[config.mk]
export PLATFORM = asap7
export DESIGN_NAME = fft_input_collector_flat
export DESIGN_NICKNAME = d
export VERILOG_FILES = /design/src/rtl/fft_input_collector_pkg.sv /design/src/rtl/fft_input_collector_if.sv /design/src/rtl/fft_input_collector_frame_bank.sv /design/src/rtl/fft_input_collector.sv /design/src/flat_wrapper.sv
export SDC_FILE = /design/constraint.sdc
export NUM_CORES = 1
export LEC_CHECK = 0
export ABC_AREA = 1
export BUFFER_PORTS_ARGS = -buffer_cell BUFx3_ASAP7_75t_R
export CORE_ASPECT_RATIO = 1.5
export CORE_MARGIN = 0.75
export CORE_UTILIZATION = 53
export CORNER = TC
export CTS_BUF_LIST = BUFx2_ASAP7_75t_R BUFx4_ASAP7_75t_R BUFx8_ASAP7_75t_R
export DETAILED_ROUTE_END_ITERATION = 16
export PLACE_DENSITY = 0.82
export SETUP_SLACK_MARGIN = 2.0
export SKIP_CTS_REPAIR_TIMING = 1
export SYNTH_ARGS = -nofsm -noshare
export SYNTH_HDL_FRONTEND = slang
export SYNTH_HIERARCHICAL = 1
export SYNTH_MINIMUM_KEEP_SIZE = 0
export SYNTH_SLANG_ARGS = --single-unit
export TNS_END_PERCENT = 5
[constraint.sdc]
# times in ps, capacitances in fF
create_clock -name clk -period 840 [get_ports clk]
set_clock_uncertainty 10 [all_clocks]
set_input_delay 210 -clock clk [delete_from_list [all_inputs] [get_ports clk]]
set_output_delay 210 -clock clk [all_outputs]
set_load 2 [all_outputs]
[src/rtl/fft_input_collector_pkg.sv]
`default_nettype none
// ============================================================================
// Module : fft_input_collector_pkg
// Brief  : Shared constants, complex word type and bank-state encoding for
//          the FFT input collector.
// Rev    : 1.0  initial release
// ============================================================================
package fft_input_collector_pkg;

    localparam int FFT_N    = 16;
    localparam int IN_W     = 16;
    localparam int IN_FRAC  = 8;
    localparam int OUT_FRAC = 16;
    localparam int ADDR_W   = $clog2(FFT_N);
    localparam int CPLX_W   = 64;
    localparam int FRAME_W  = FFT_N * CPLX_W;
    localparam int CNT_W    = 8;

    typedef struct packed {
        logic [31:0] re;
        logic [31:0] im;
    } cplx_t;

    typedef enum logic [1:0] {
        BANK_EMPTY   = 2'd0,
        BANK_FILLING = 2'd1,
        BANK_FULL    = 2'd2
    } bank_state_t;

    // Exact Q(IN_W-IN_FRAC).IN_FRAC -> Q16.16 conversion, imaginary part zero.
    function automatic cplx_t pack_sample(input logic [IN_W-1:0] s);
        cplx_t c;
        c.re = {{(32-IN_W){s[IN_W-1]}}, s} << (OUT_FRAC - IN_FRAC);
        c.im = 32'h0;
        return c;
    endfunction

endpackage
`default_nettype wire

[src/rtl/fft_input_collector_if.sv]
`default_nettype none
// ============================================================================
// Module : fft_input_collector_if
// Brief  : Sample-in / frame-out handshake bundle for the FFT input collector.
// Rev    : 1.0  initial release
// ============================================================================
interface fft_input_collector_if;
    import fft_input_collector_pkg::*;

    logic                in_valid;
    logic                in_ready;
    logic [IN_W-1:0]     in_data;
    logic                clear;
    logic                frame_valid;
    logic                frame_ready;
    logic [FRAME_W-1:0]  frame_data;
    logic [CNT_W-1:0]    frame_cnt;

    modport master (
        output in_valid, in_data, clear, frame_ready,
        input  in_ready, frame_valid, frame_data, frame_cnt
    );

    modport slave (
        input  in_valid, in_data, clear, frame_ready,
        output in_ready, frame_valid, frame_data, frame_cnt
    );

endinterface
`default_nettype wire

[src/rtl/fft_input_collector_frame_bank.sv]
`default_nettype none
// ============================================================================
// Module : fft_frame_bank
// Brief  : FFT_N x IN_W sample register file; raw samples are stored and
//          converted to packed complex words on the flat read port.
// Rev    : 1.0  initial release
// ============================================================================
module fft_frame_bank
    import fft_input_collector_pkg::*;
(
    input  wire logic                clk,
    input  wire logic                rst,
    input  wire logic                i_we,
    input  wire logic [ADDR_W-1:0]   i_addr,
    input  wire logic [IN_W-1:0]     i_data,
    output logic      [FRAME_W-1:0]  o_frame
);

    logic [IN_W-1:0] r_mem [FFT_N];

    always_ff @(posedge clk or posedge rst) begin
        if (rst) begin
            for (int i = 0; i < FFT_N; i++) begin
                r_mem[i] <= '0;
            end
        end else if (i_we) begin
            r_mem[i_addr] <= i_data;
        end
    end

    generate
        for (genvar k = 0; k < FFT_N; k++) begin : g_word
            assign o_frame[k*CPLX_W +: CPLX_W] = pack_sample(r_mem[k]);
        end
    endgenerate

endmodule
`default_nettype wire

[src/rtl/fft_input_collector.sv]
`default_nettype none
// ============================================================================
// Module : fft_input_collector
// Brief  : Serial-to-parallel, double-buffered frame collector feeding the
//          16-point FFT stage chain.
// Rev    : 1.0  initial release
// ============================================================================
module fft_input_collector
    import fft_input_collector_pkg::*;
(
    input  wire logic           clk,
    input  wire logic           rst,
    fft_input_collector_if.slave bus
);

    localparam logic [ADDR_W-1:0] c_LAST_ADDR = ADDR_W'(FFT_N - 1);

    logic                r_run;
    bank_state_t         r_state     [2];
    bank_state_t         w_state_nxt [2];
    logic [ADDR_W-1:0]   r_wr_ptr;
    logic                r_wr_bank;
    logic                r_rd_bank;
    logic [CNT_W-1:0]    r_frame_cnt;
    logic [FRAME_W-1:0]  w_bank_frame [2];

    logic                w_in_ready;
    logic                w_frame_valid;
    logic                w_handoff;
    logic                w_wr;
    logic                w_last;

    // r_run holds in_ready low until the first clock edge after reset release.
    assign w_in_ready    = r_run && (r_state[r_wr_bank] != BANK_FULL);
    assign w_frame_valid = (r_state[r_rd_bank] == BANK_FULL);
    assign w_handoff     = w_frame_valid && bus.frame_ready;
    assign w_wr          = bus.in_valid && w_in_ready && !bus.clear;
    assign w_last        = (r_wr_ptr == c_LAST_ADDR);

    generate
        for (genvar b = 0; b < 2; b++) begin : g_bank
            fft_frame_bank u_bank (
                .clk     (clk),
                .rst     (rst),
                .i_we    (w_wr && (r_wr_bank == 1'(b))),
                .i_addr  (r_wr_ptr),
                .i_data  (bus.in_data),
                .o_frame (w_bank_frame[b])
            );
        end
    endgenerate

    // Handoff only touches a FULL bank and writes only touch a non-FULL bank,
    // so the two updates never collide on the same bank.
    always_comb begin
        for (int b = 0; b < 2; b++) begin
            w_state_nxt[b] = r_state[b];
            if (w_handoff && (r_rd_bank == 1'(b))) begin
                w_state_nxt[b] = BANK_EMPTY;
            end
            if (r_wr_bank == 1'(b)) begin
                if (bus.clear) begin
                    if (r_state[b] == BANK_FILLING) begin
                        w_state_nxt[b] = BANK_EMPTY;
                    end
                end else if (w_wr) begin
                    w_state_nxt[b] = w_last ? BANK_FULL : BANK_FILLING;
                end
            end
        end
    end

    always_ff @(posedge clk or posedge rst) begin
        if (rst) begin
            r_state[0] <= BANK_EMPTY;
            r_state[1] <= BANK_EMPTY;
        end else begin
            r_state[0] <= w_state_nxt[0];
            r_state[1] <= w_state_nxt[1];
        end
    end

    always_ff @(posedge clk or posedge rst) begin
        if (rst) begin
            r_run       <= 1'b0;
            r_wr_ptr    <= '0;
            r_wr_bank   <= 1'b0;
            r_rd_bank   <= 1'b0;
            r_frame_cnt <= '0;
        end else begin
            r_run <= 1'b1;
            if (bus.clear) begin
                r_wr_ptr <= '0;
            end else if (w_wr) begin
                r_wr_ptr <= r_wr_ptr + 1'b1;
                if (w_last) begin
                    r_wr_bank <= ~r_wr_bank;
                end
            end
            if (w_handoff) begin
                r_rd_bank   <= ~r_rd_bank;
                r_frame_cnt <= r_frame_cnt + 1'b1;
            end
        end
    end

    assign bus.in_ready    = w_in_ready;
    assign bus.frame_valid = w_frame_valid;
    assign bus.frame_data  = w_bank_frame[r_rd_bank];
    assign bus.frame_cnt   = r_frame_cnt;

endmodule
`default_nettype wire
[src/flat_wrapper.sv]
// flat-port wrapper written by rule: the top's interface ports become plain ports
module fft_input_collector_flat import fft_input_collector_pkg::*;
  (clk, rst, bus_in_valid, bus_in_data, bus_clear, bus_frame_ready, bus_in_ready, bus_frame_valid, bus_frame_data, bus_frame_cnt);
  fft_input_collector_if bus_i ();
  input  wire logic clk;
  input  wire logic rst;
  input wire logic [$bits(bus_i.in_valid)-1:0] bus_in_valid;
  input wire logic [$bits(bus_i.in_data)-1:0] bus_in_data;
  input wire logic [$bits(bus_i.clear)-1:0] bus_clear;
  input wire logic [$bits(bus_i.frame_ready)-1:0] bus_frame_ready;
  output wire logic [$bits(bus_i.in_ready)-1:0] bus_in_ready;
  output wire logic [$bits(bus_i.frame_valid)-1:0] bus_frame_valid;
  output wire logic [$bits(bus_i.frame_data)-1:0] bus_frame_data;
  output wire logic [$bits(bus_i.frame_cnt)-1:0] bus_frame_cnt;
  assign bus_i.in_valid = bus_in_valid;
  assign bus_i.in_data = bus_in_data;
  assign bus_i.clear = bus_clear;
  assign bus_i.frame_ready = bus_frame_ready;
  assign bus_in_ready = bus_i.in_ready;
  assign bus_frame_valid = bus_i.frame_valid;
  assign bus_frame_data = bus_i.frame_data;
  assign bus_frame_cnt = bus_i.frame_cnt;
  fft_input_collector u_core (.clk(clk), .rst(rst), .bus(bus_i));
endmodule
==> metrics.md, run 1 <==
| Metric | Value |
|---|---|
| CP startpoint | u_core/r_rd_bank$_DFFE_PP0P_ |
| Die width | 32.7 microns |
| Leak Pwr | 624 nW |
| Root buf cell | BUFx8 |
| Layout cell share with drive strength beyond 1 | 0.236 |
| Total number of vias | around 50000 |
| Antenna fix cells | 0 |
| Vias per cell | 6.59 |
| Worst skew pair latency | a little over 90 ps |
| WL per Instance | 2.31 microns |
| HPWL after detailed placement | around 12000 microns |
| Top delay family on crit path | buffers and inverters |
| CP Cell Sequence | BUFx6f > BUFx6f > AND2x2 > AO21x1 > BUFx3 |
| # clock sinks | 531 |
| H-tree Lvls | 2 |
| CTS Buf Count | between 50 and 60 |
| Crit path required time | ~620 ps |
| Initial Utilization | 0.531 |
| Measured slew at the worst slew-check pin | approximately 370 ps |
| I/O Buffers | 414 |
| RSZ-0062 raised after global routing | false |
| WS Path Type | flop to primary output |
| Number of global-route vias before repair | 45199 |
| Buf+Inv Stages, Crit Path | 3 |
| YS warnings | 35 |
| Endpoints failing setup | 0 |
| CTS tree | done |
| Largest net degree at the start of global routing | around 170 |
| TNS Setup | 0 ps |
| Antenna viol nets, final | 0 |
| Clock-pin slew on the worst setup and hold paths | roughly 17 ps |
| Max stage delay on crit path | 99 ps |
| Placed cell areas | between 700 and 800 sq um |
| Cell variety after synth | 33 |
| Pre-CTS WS | approximately 210 ps |
| Total global routing overflow | 0 |
| Maximum vdd drop | approximately 1.1 mV |
| Final Hold Fails | 0 |
| Fmax achieved | 1.38 GHz |
| Post-synth top cells | BUFx2, AO21x1, AND2x2 |
| Relative slew slack | -0.150 |
| Slowest CP cell | DFFASRHQNx1 |
| Pins over their slew limit | between 100 and 150 |
| Grt M3 use | 0.275 |
| Startpoint types | flop |
| Fillers | approximately 7300 |
| Routed wire length | 17700 microns |
| Post-Syn Area per Cell | around 0.11 sq um |
| Hold Crit Start | u_core/g_bank[0].u_bank/o_frame[876]$_DFFE_PP0P_ |
| GR Util M2 | 0.278 |
| DRT Pass-1 Iters | 4 |
| Mapped Area | 773 sq um |
| Power Density | around 1700 nW/um^2 |
| Crit share post-route | 0.860 |
| Most frequent cell after synthesis | BUFx2 |
| Core Rows | roughly 170 |
| I/O pin total | 1055 |
| Worst hold path type | flop to flop |
| Yosys reg bits | around 530 |
| Die area | 1580 sq um |
| CP endpoint kind | primary output |
| Cell count after synthesis | 6833 |
| Top cell by count, worst path | BUFx6f |
| Failing checks | max-slew violations |
| DR iter-0 viols | ~1200 |
| M4 GRT Util | 0.0452 |
| FF-to-FF Start | u_core/r_wr_ptr[2]$_DFFE_PP0P_ |
| Post-layout util | 0.523 |
| Dominant synthesized flop cell | DFFASRHQNx1 |
| Core area | between 1000 and 1500 sq um |
| Busiest grt layer | M2 |
| Synth top area share | 0.260 |
| Sequential fraction of the synthesis area | 0.260 |
| Drt drc | 0 |
| GPL Wtd Cong | 0.588 |
| Tot Pwr | approximately 1.3 mW |
| Tot GR Track Use | 0.129 |
| Final setup margin | approximately 120 ps |
| Finished layout cell area | around 760 sq um |
| Critical Path AT | ~500 ps |
| Nets@finish | roughly 7000 |
| Synth area leader | DFFASRHQNx1 |
| Global-route wire length before repair | between 20000 and 30000 microns |
| Max-cap violations | 0 |
| Crit-path max FO | between 100 and 150 |
| Top post-synthesis cells by area | DFFASRHQNx1, BUFx2, AO21x1 |
| Area growth syn-to-layout | -1.63% |
| Final worst path period need | 722 ps |
| Status | finished with violations |
| Ys async rst share | 1.00 |
| Die Ht | about 48 microns |
| Max Buffers Root-to-Sink | 3 |
==> metal layers <==
metal / wire, microns / vias up / share of wire
M7: 0 / - / 0
M6: 3 / 0 / 0.00017
M5: 767 / 2 / 0.043
M3: 8780 / 4079 / 0.50
M4: 2520 / 697 / 0.14
M1: - / 18861 / -
M2: 5600 / 26661 / 0.32
==> cells in the final DEF, fill, tap and decap left out <==
cell type    synthesis  layout
OAI21x1            139     139
BUFx8                2      66
NAND3x2             10      10
NAND2x2              5       5
BUFx3               86     473
INVx3                8      11
XOR2x2               7       7
TIEHIx1              3     532
AO21x1            1029    1029
AND2x2            1026    1026
DFFASRHQNx1        531     531
NAND3x1            130     130
NOR2x1             396     396
NAND2x1            147     147
AND2x4               3       3
AO21x2               1       1
INVx4                8      10
INVx1              533     531
NOR2x2              13      13
TIELOx1              2    1280
NOR3x2               4       4
OA21x2               3       3
AND3x1               3       3
BUFx6f              42      31
NOR3x1             386     386
AOI21x1            391     391
BUFx10               0       5
INVx2                8       8
OR3x1                3       3
BUFx24               0       1
INVx8                1       3
BUFx2             1796      21
==> worst paths after layout <==
path	endpoint	slack, ps	cells after the start
setup / recovery	bus_frame_data[568]	118	5
hold / removal	u_core/g_bank[0].u_bank/o_frame[876]$_DFFE_PP0P_	55	3
setup reg to reg	u_core/g_bank[1].u_bank/o_frame[493]$_DFFE_PP0P_	157	8
hold reg to reg	u_core/g_bank[0].u_bank/o_frame[876]$_DFFE_PP0P_	55	3
max in group asynchronous	u_core/g_bank[0].u_bank/o_frame[887]$_DFFE_PP0P_	498	3
min in group asynchronous	u_core/g_bank[1].u_bank/o_frame[42]$_DFFE_PP0P_	122	2
==> where the power goes <==
part | switching, mW | leakage, nW | internal (mW) | total, mW
clock network | 0.268 | 17.5 | 0.291 | 0.559
logic | 0.209 | 530 | 0.0989 | 0.308
registers | 0.00586 | 76.4 | 0.451 | 0.457
total | 0.482 | 624 | 0.841 | 1.32
==> through the flow <==
stage / instances / hold WS, ps
final: 7632 / 55.0
after global routing: 7632 / 57.2
after CTS: 7632 / 55.1
after detailed placement: 7540 / 55.4
after global placement: 7539 / 54.2
after floorplan: 8640 / 52.4
==> worst register-to-register path: stages, from the launching register on <==
cell         delay (ps)
DFFASRHQNx1          63
INVx1                84
INVx2                39
NOR2x2               15
BUFx6f               39
INVx4               263
BUFx3                91
NOR3x1               44
NOR2x1               17
==> registers in the layout, summed over array words and instances (netlist names) <==
register	count
u_core/bus.frame_cnt	8
u_core/g_bank.u_bank/o_frame	512
u_core/r_rd_bank	1
u_core/r_run	1
u_core/r_state	4
u_core/r_wr_bank	1
u_core/r_wr_ptr	4
==> kinds of logic (layout without fill, tap and decap cells) <==
group / Yosys count / in the layout / synth area share
buffers and inverters: 2601 / 1160 / 0.246
xor gates and xnor gates: 7 / 7 / 0.00145
DFF: 531 / 531 / 0.260
and+or+nand+nor: 2126 / 2126 / 0.295
other: 5 / 1812 / 0.000283
AOI/OAI and AO/OA: 1563 / 1563 / 0.197
==> cell type report <==
type                       instances  area (sq um)  area share
inverter                         558          25.5      0.0335
clock inverter                     5         0.335    0.000441
multi-input combinational       3696           381       0.501
timing repair buffer             510          47.4      0.0623
tie                             1812          79.3       0.104
clock buffer                      87          13.1      0.0172
sequential                       531           201       0.265
tap                              433          12.6      0.0166
Power figures use the tool's default switching activity.
==> run 2, diff against run 1 <==
--- a/config.mk
+++ b/config.mk
@@ -9,13 +9,15 @@
 export BUFFER_PORTS_ARGS = -buffer_cell BUFx3_ASAP7_75t_R
 export CORE_ASPECT_RATIO = 1.5
 export CORE_MARGIN = 0.75
-export CORE_UTILIZATION = 53
+export CORE_UTILIZATION = 55
 export CORNER = TC
 export CTS_BUF_LIST = BUFx2_ASAP7_75t_R BUFx4_ASAP7_75t_R BUFx8_ASAP7_75t_R
 export DETAILED_ROUTE_END_ITERATION = 16
 export PLACE_DENSITY = 0.82
+export RECOVER_POWER = 100
 export SETUP_SLACK_MARGIN = 2.0
 export SKIP_CTS_REPAIR_TIMING = 1
+export SLEW_MARGIN = 0
 export SYNTH_ARGS = -nofsm -noshare
 export SYNTH_HDL_FRONTEND = slang
 export SYNTH_HIERARCHICAL = 1
==> constraint.sdc (replaced) <==
# times in ps, capacitances in fF
create_clock -name clk -period 801 [get_ports clk]
set_clock_uncertainty 10 [all_clocks]
set_input_delay 200.25 -clock clk [delete_from_list [all_inputs] [get_ports clk]]
set_output_delay 200.25 -clock clk [all_outputs]
set_load 2 [all_outputs]
==> run 2 against run 1 <==
  * The flow finishes with violations (max-capacitance violations, max-slew violations)
  * Critical path depth grew 4
  * Hold slack gained 0.60 ps
  * Design area shrank 1.2%
  * Combinational power grew 2%
  * Sequential power grew 4.8%
  * Global-route usage grew 0.48 points
  * Largest cell class unchanged
  * Die area shrank 3.5%
  * Sequential share of layout area grew 0.32 points
  * Clock power grew 2%
  * Cell count shrank 0.12%
  * Sequential cell count is the same
  * Register-to-register slack lost 85 ps
==> metrics.md, run 2 (synthesized netlist as in run 1, its figures left out) <==
| Metric | Value |
|---|---|
| # clock sinks | approximately 530 |
| RSZ-0062 raised after global routing | false |
| Die area | about 1500 sq um |
| Clock-pin slew on the worst setup and hold paths | about 17 ps |
| Power Density | roughly 1800 nW/um^2 |
| Measured slew at the worst slew-check pin | ~570 ps |
| Commonest non-fill, non-tap cell in the layout | TIELOx1 |
| Endpoints failing setup | 0 |
| Leak Pwr | slightly below 600 nW |
| Routed wire length | between 15000 and 20000 microns |
| Area growth syn-to-layout | -2.80% |
| I/O Buffers | 414 |
| Total number of vias | slightly above 50000 |
| Total global routing overflow | 0 |
| DR iter-0 viols | around 1300 |
| Die Ht | 47.4 microns |
| Worst hold path type | flop to flop |
| Largest net degree at the start of global routing | about 150 |
| Critical Path AT | slightly above 800 ps |
| Startpoint types | input port |
| I/O pin total | around 1100 |
| Status | finished with violations |
| Worst skew pair latency | just over 90 ps |
| Root buf cell | BUFx8 |
| Multi-input logic area | about 380 sq um |
| Failing checks | max-capacitance violations, max-slew violations |
| Antenna fix cells | 0 |
| Layout cell share with drive strength beyond 1 | 0.235 |
| GR Util M2 | 0.299 |
| Commonest cells after routing, fill and taps aside | TIELOx1, AO21x1, AND2x2 |
| Final Hold Fails | 0 |
| Relative slew slack | -0.783 |
| Final worst path period need | roughly 760 ps |
| Tot GR Track Use | 0.134 |
| CTS tree | done |
| Max-cap violations | 5 |
| Core Rows | 169 |
| Cells on worst reg2reg path | 7 |
| DRT Pass-1 Iters | 4 |
| Crit share post-route | 0.950 |
| Die width | between 30 and 40 microns |
| Grt M3 use | 0.283 |
| Max FFs per register | a little over 500 |
| Maximum vdd drop | between 1 and 1.5 mV |
| Drt drc | 0 |
| WL per Instance | about 2.3 microns |
| WS Path Type | input port to flop |
| Initial Utilization | 0.554 |
| H-tree Lvls | 2 |
| Pre-CTS WS | just under 200 ps |
| Fillers | 7466 |
| CP endpoint kind | flop |
| Core area | around 1400 sq um |
| Max Buffers Root-to-Sink | 3 |
| Crit path required time | between 800 and 900 ps |
| M4 GRT Util | 0.0444 |
| Global-route wire length before repair | around 26000 microns |
| Number of global-route vias before repair | 44547 |
| Fmax achieved | 1.31 GHz |
| Final setup margin | between 40 and 50 ps |
| Pins over their slew limit | ~900 |
| Nets@finish | slightly above 7000 |
| GPL Wtd Cong | approximately 0.58 |
| Crit-path max FO | 64 |
| Worst Hold Slack | approximately 56 ps |
| Busiest grt layer | M2 |
| CTS Buf Count | 54 |
| HPWL after detailed placement | roughly 12000 microns |
| Register area | 201 sq um |
| Vias per cell | approximately 6.6 |
| Worst Hold Depth | 3 |
| Antenna viol nets, final | 0 |
## run 2: cell count changes in the layout (fill, tap and decap cells not counted), sizes merged
cell,before,now
BUF,597,600
INV,563,561
## run 2: layout make-up
cell class | instances | share of cell area
Timing Repair Buffer | 513 | 0.0533
Clock inverter | 3 | 0.000272
Tie cell | 1812 | 0.105
Multi-Input combinational cell | 3696 | 0.506
Clock buffer | 87 | 0.0169
Tap cell | 423 | 0.0164
Sequential cell | 531 | 0.268
Inverter | 558 | 0.0337
## run 2: worst paths after layout
path                                                                       start                                                end  slack [ps]
max in group asynchronous                                                    rst   u_core/g_bank[0].u_bank/o_frame[619]$_DFFE_PP0P_         141
worst max register to register                      u_core/r_wr_bank$_DFFE_PP0P_  u_core/g_bank[1].u_bank/o_frame[1010]$_DFFE_PP0P_          72
worst min-delay path            u_core/g_bank[0].u_bank/o_frame[618]$_DFFE_PP0P_   u_core/g_bank[0].u_bank/o_frame[618]$_DFFE_PP0P_          56
min in group asynchronous                                                    rst                        u_core/r_state[0]$_DFF_PP0_         146
worst min register to register  u_core/g_bank[0].u_bank/o_frame[618]$_DFFE_PP0P_   u_core/g_bank[0].u_bank/o_frame[618]$_DFFE_PP0P_          56
worst max-delay path                                                   bus_clear  u_core/g_bank[1].u_bank/o_frame[1010]$_DFFE_PP0P_          40
## run 2: report_power, final
| group | switching (mW) | leakage, nW | internal, mW |
|---|---|---|---|
| Combinational | 0.218 | 500 | 0.0936 |
| Clock | 0.275 | 16.7 | 0.293 |
| Sequential | 0.00592 | 76.4 | 0.473 |
## run 2: worst max-delay path, stage by stage
cell and delay [ps]:
BUFx2 20, INVx1 25, AND2x4 27, NAND3x1 54
NOR2x1 93, NAND3x2 54, BUFx2 208, NOR3x1 63
NOR2x1 20
## run 2: metrics by stage
step	power, mW	util	setup TNS (ps)	std cells	cell area [sq um]
floorplan	0.851	-	-29613	8640	852
global placement	0.801	0.535	0	7533	746
detailed placement	0.803	0.535	0	7533	746
CTS	1.36	0.544	0	7623	759
global route	1.40	0.539	0	7623	751
finish	1.36	0.539	0	7623	751
## run 2: routing by layer
metal / wire, microns / vias to the layer above
M1: - / 18869
M2: 5660 / 26768
M3: 8790 / 4121
M4: 2540 / 670
M5: 589 / 6
M6: 0 / 6
M7: 13 / -
==> run 3, diff against run 2 <==
--- a/config.mk
+++ b/config.mk
@@ -8,7 +8,6 @@
 export ABC_AREA = 1
 export BUFFER_PORTS_ARGS = -buffer_cell BUFx3_ASAP7_75t_R
 export CORE_ASPECT_RATIO = 1.5
-export CORE_MARGIN = 0.75
 export CORE_UTILIZATION = 55
 export CORNER = TC
 export CTS_BUF_LIST = BUFx2_ASAP7_75t_R BUFx4_ASAP7_75t_R BUFx8_ASAP7_75t_R
==> run 3 against run 2 <==
  * The flow still finishes with violations (max-capacitance violations, max-slew violations)
  * First-iteration DRC count decreased by 8.7%
  * Register-to-register slack worse by 2 ps
  * Sequential cell count did not move
  * Non-clock buffer count stayed put
  * Die area is 2.6% higher
  * Hold slack worse by 0.35 ps
  * Setup slack got worse by 5.4 ps
  * Clock power increased by 9.9%
  * Cell count is 0.14% higher
  * Sequential power barely moved
  * Wire length grew 1.6%
  * Critical path type is now flop to primary output
==> metrics.md, run 3 (synthesized netlist as in run 1, its figures left out) <==
| Metric | Value |
|---|---|
| Status | finished with violations |
| Failing checks | max-capacitance violations, max-slew violations |
| Largest net degree at the start of global routing | roughly 170 |
| Finished layout cell area | about 750 sq um |
| Hold EP | u_core/g_bank[1].u_bank/o_frame[880]$_DFFE_PP0P_ |
| Nets@finish | 7189 |
| # clock sinks | around 530 |
| Startpoint types | flop |
| Tot GR Track Use | 0.132 |
| Fmax achieved | 1.31 GHz |
| R2R Setup Slk | between 60 and 70 ps |
| Tot Pwr | 1.42 mW |
| Fillers | between 7000 and 8000 |
| I/O Buffers | between 400 and 500 |
| GR Util M2 | 0.289 |
| WL per Instance | 2.34 microns |
| Worst skew pair latency | around 90 ps |
| DRT Pass-1 Iters | 4 |
| Placed cell areas | 747 sq um |
| Grt M3 use | 0.278 |
| Drt drc | 0 |
| Crit Reg-Reg Endpoint | u_core/g_bank[1].u_bank/o_frame[1004]$_DFFE_PP0P_ |
| FF-to-FF Start | u_core/r_wr_bank$_DFFE_PP0P_ |
| Leak Pwr | a little under 600 nW |
| Measured slew at the worst slew-check pin | 930 ps |
| Max Buffers Root-to-Sink | 3 |
| Root buf cell | BUFx8 |
| Antenna viol nets, final | 0 |
| M4 GRT Util | 0.0466 |
| Core area | about 1400 sq um |
| Placed insts | between 7000 and 8000 |
| Critical Path AT | 556 ps |
| Crit path required time | ~600 ps |
| Maximum vdd drop | around 1.3 mV |
| Power Density | roughly 1900 nW/um^2 |
| WS Path Type | flop to primary output |
| Final Hold Fails | 0 |
| RSZ-0062 raised after global routing | false |
| Max stage delay on crit path | between 100 and 150 ps |
| Busiest grt layer | M2 |
| Area growth syn-to-layout | -2.57% |
| Max FFs per register | 512 |
| DR iter-0 viols | between 1000 and 1500 |
| Pins over their slew limit | about 700 |
| HPWL after detailed placement | about 12000 microns |
| Endpoints failing setup | 0 |
| Top cell by count, worst path | BUFx2 |
| M4 WL post-DR | 2530 microns |
| Clock-pin slew on the worst setup and hold paths | roughly 17 ps |
| Total number of vias | ~50000 |
| H-tree Lvls | 2 |
| CTS Buf Count | between 50 and 60 |
| Crit-path max FO | approximately 110 |
| Commonest non-fill, non-tap cell in the layout | TIELOx1 |
| Vias per cell | approximately 6.6 |
| CTS tree | done |
| Multi-input logic area | 380 sq um |
| CP Cell Sequence | INVx8 > BUFx2 > AO21x1 > BUFx2 |
| Global-route wire length before repair | between 20000 and 30000 microns |
| Die area | ~1600 sq um |
| Number of global-route vias before repair | about 44000 |
| TNS Setup | 0 ps |
| Antenna fix cells | 0 |
| CP endpoint kind | primary output |
| Routed wire length | around 18000 microns |
| Die width | 32.6 microns |
| Initial Utilization | 0.554 |
| Relative slew slack | -1.91 |
| Max-cap violations | 4 |
| Die Ht | between 40 and 50 microns |
| Worst Hold Depth | 3 |
| M2 wire length | around 5800 microns |
| Register area | slightly above 200 sq um |
| Crit share post-route | 0.957 |
| Worst hold path type | flop to flop |
| Total global routing overflow | 0 |
| GPL Wtd Cong | 0.580 |
| Commonest cells after routing, fill and taps aside | TIELOx1, AO21x1, AND2x2 |
| Final worst path period need | 766 ps |
| Hold Crit Start | u_core/g_bank[1].u_bank/o_frame[880]$_DFFE_PP0P_ |
| I/O pin total | ~1100 |
| Core Rows | 169 |
| Cells on worst reg2reg path | 7 |
| Worst Hold Slack | roughly 55 ps |
| Fin cells | about 7600 |
| Slowest CP cell | DFFASRHQNx1 |
| Layout cell share with drive strength beyond 1 | 0.236 |
| M3 Wirelength | between 8000 and 9000 microns |
[run 3: cell types whose count changed in the layout (fill, tap and decap cells not counted), sizes merged]
cell / delta
BUF: +7
INV: +4
[run 3: worst max-delay path, delay by kind of cell (launching register included)]
| kind | cells | cell delay, ps |
|---|---|---|
| DFF | 1 | 123 |
| buffers and inverters | 3 | 195 |
| AOI/OAI and AO/OA | 1 | 43 |
[run 3: routing by layer]
layer | share of wire | up-vias
M1 | - | 18884
M2 | 0.32 | 26877
M3 | 0.50 | 4067
M4 | 0.14 | 645
M5 | 0.032 | 8
M6 | 0.00045 | 4
M7 | 0.00022 | -
[run 3: power by group]
part | internal [mW] | switching [mW]
sequential | 0.473 | 0.00588
clock | 0.338 | 0.286
combinational | 0.0936 | 0.220
total | 0.905 | 0.512
[run 3: worst max-delay path by stage]
stage | cells past startpoint | from | slack, ps | end
final | 4 | u_core/r_rd_bank$_DFFE_PP0P_ | 35 | bus_frame_data[1017]
after global placement | 4 | u_core/r_rd_bank$_DFFE_PP0P_ | 183 | bus_frame_data[759]
after floorplan | 1 | rst | -116 | u_core/g_bank[1].u_bank/o_frame[1000]$_DFFE_PP0P_
after CTS | 4 | u_core/r_rd_bank$_DFFE_PP0P_ | 76 | bus_frame_data[759]
after global routing | 3 | rst | 16 | u_core/g_bank[0].u_bank/o_frame[617]$_DFFE_PP0P_
after detailed placement | 4 | u_core/r_rd_bank$_DFFE_PP0P_ | 181 | bus_frame_data[759]
[run 3: layout make-up]
class | count | area share
Tap cell | 423 | 0.0164
Timing Repair Buffer | 513 | 0.0534
Clock buffer | 94 | 0.0191
Inverter | 558 | 0.0336
Sequential cell | 531 | 0.267
Tie cell | 1812 | 0.105
Multi-Input combinational cell | 3696 | 0.504
Clock inverter | 7 | 0.000658
[run 3: stage by stage]
| step | utilization | setup slack (ps) |
|---|---|---|
| after floorplan | - | -116 |
| after global placement | 0.535 | 183 |
| after detailed placement | 0.535 | 181 |
| after CTS | 0.546 | 75.9 |
| after global routing | 0.540 | 15.8 |
| final | 0.540 | 34.8 |
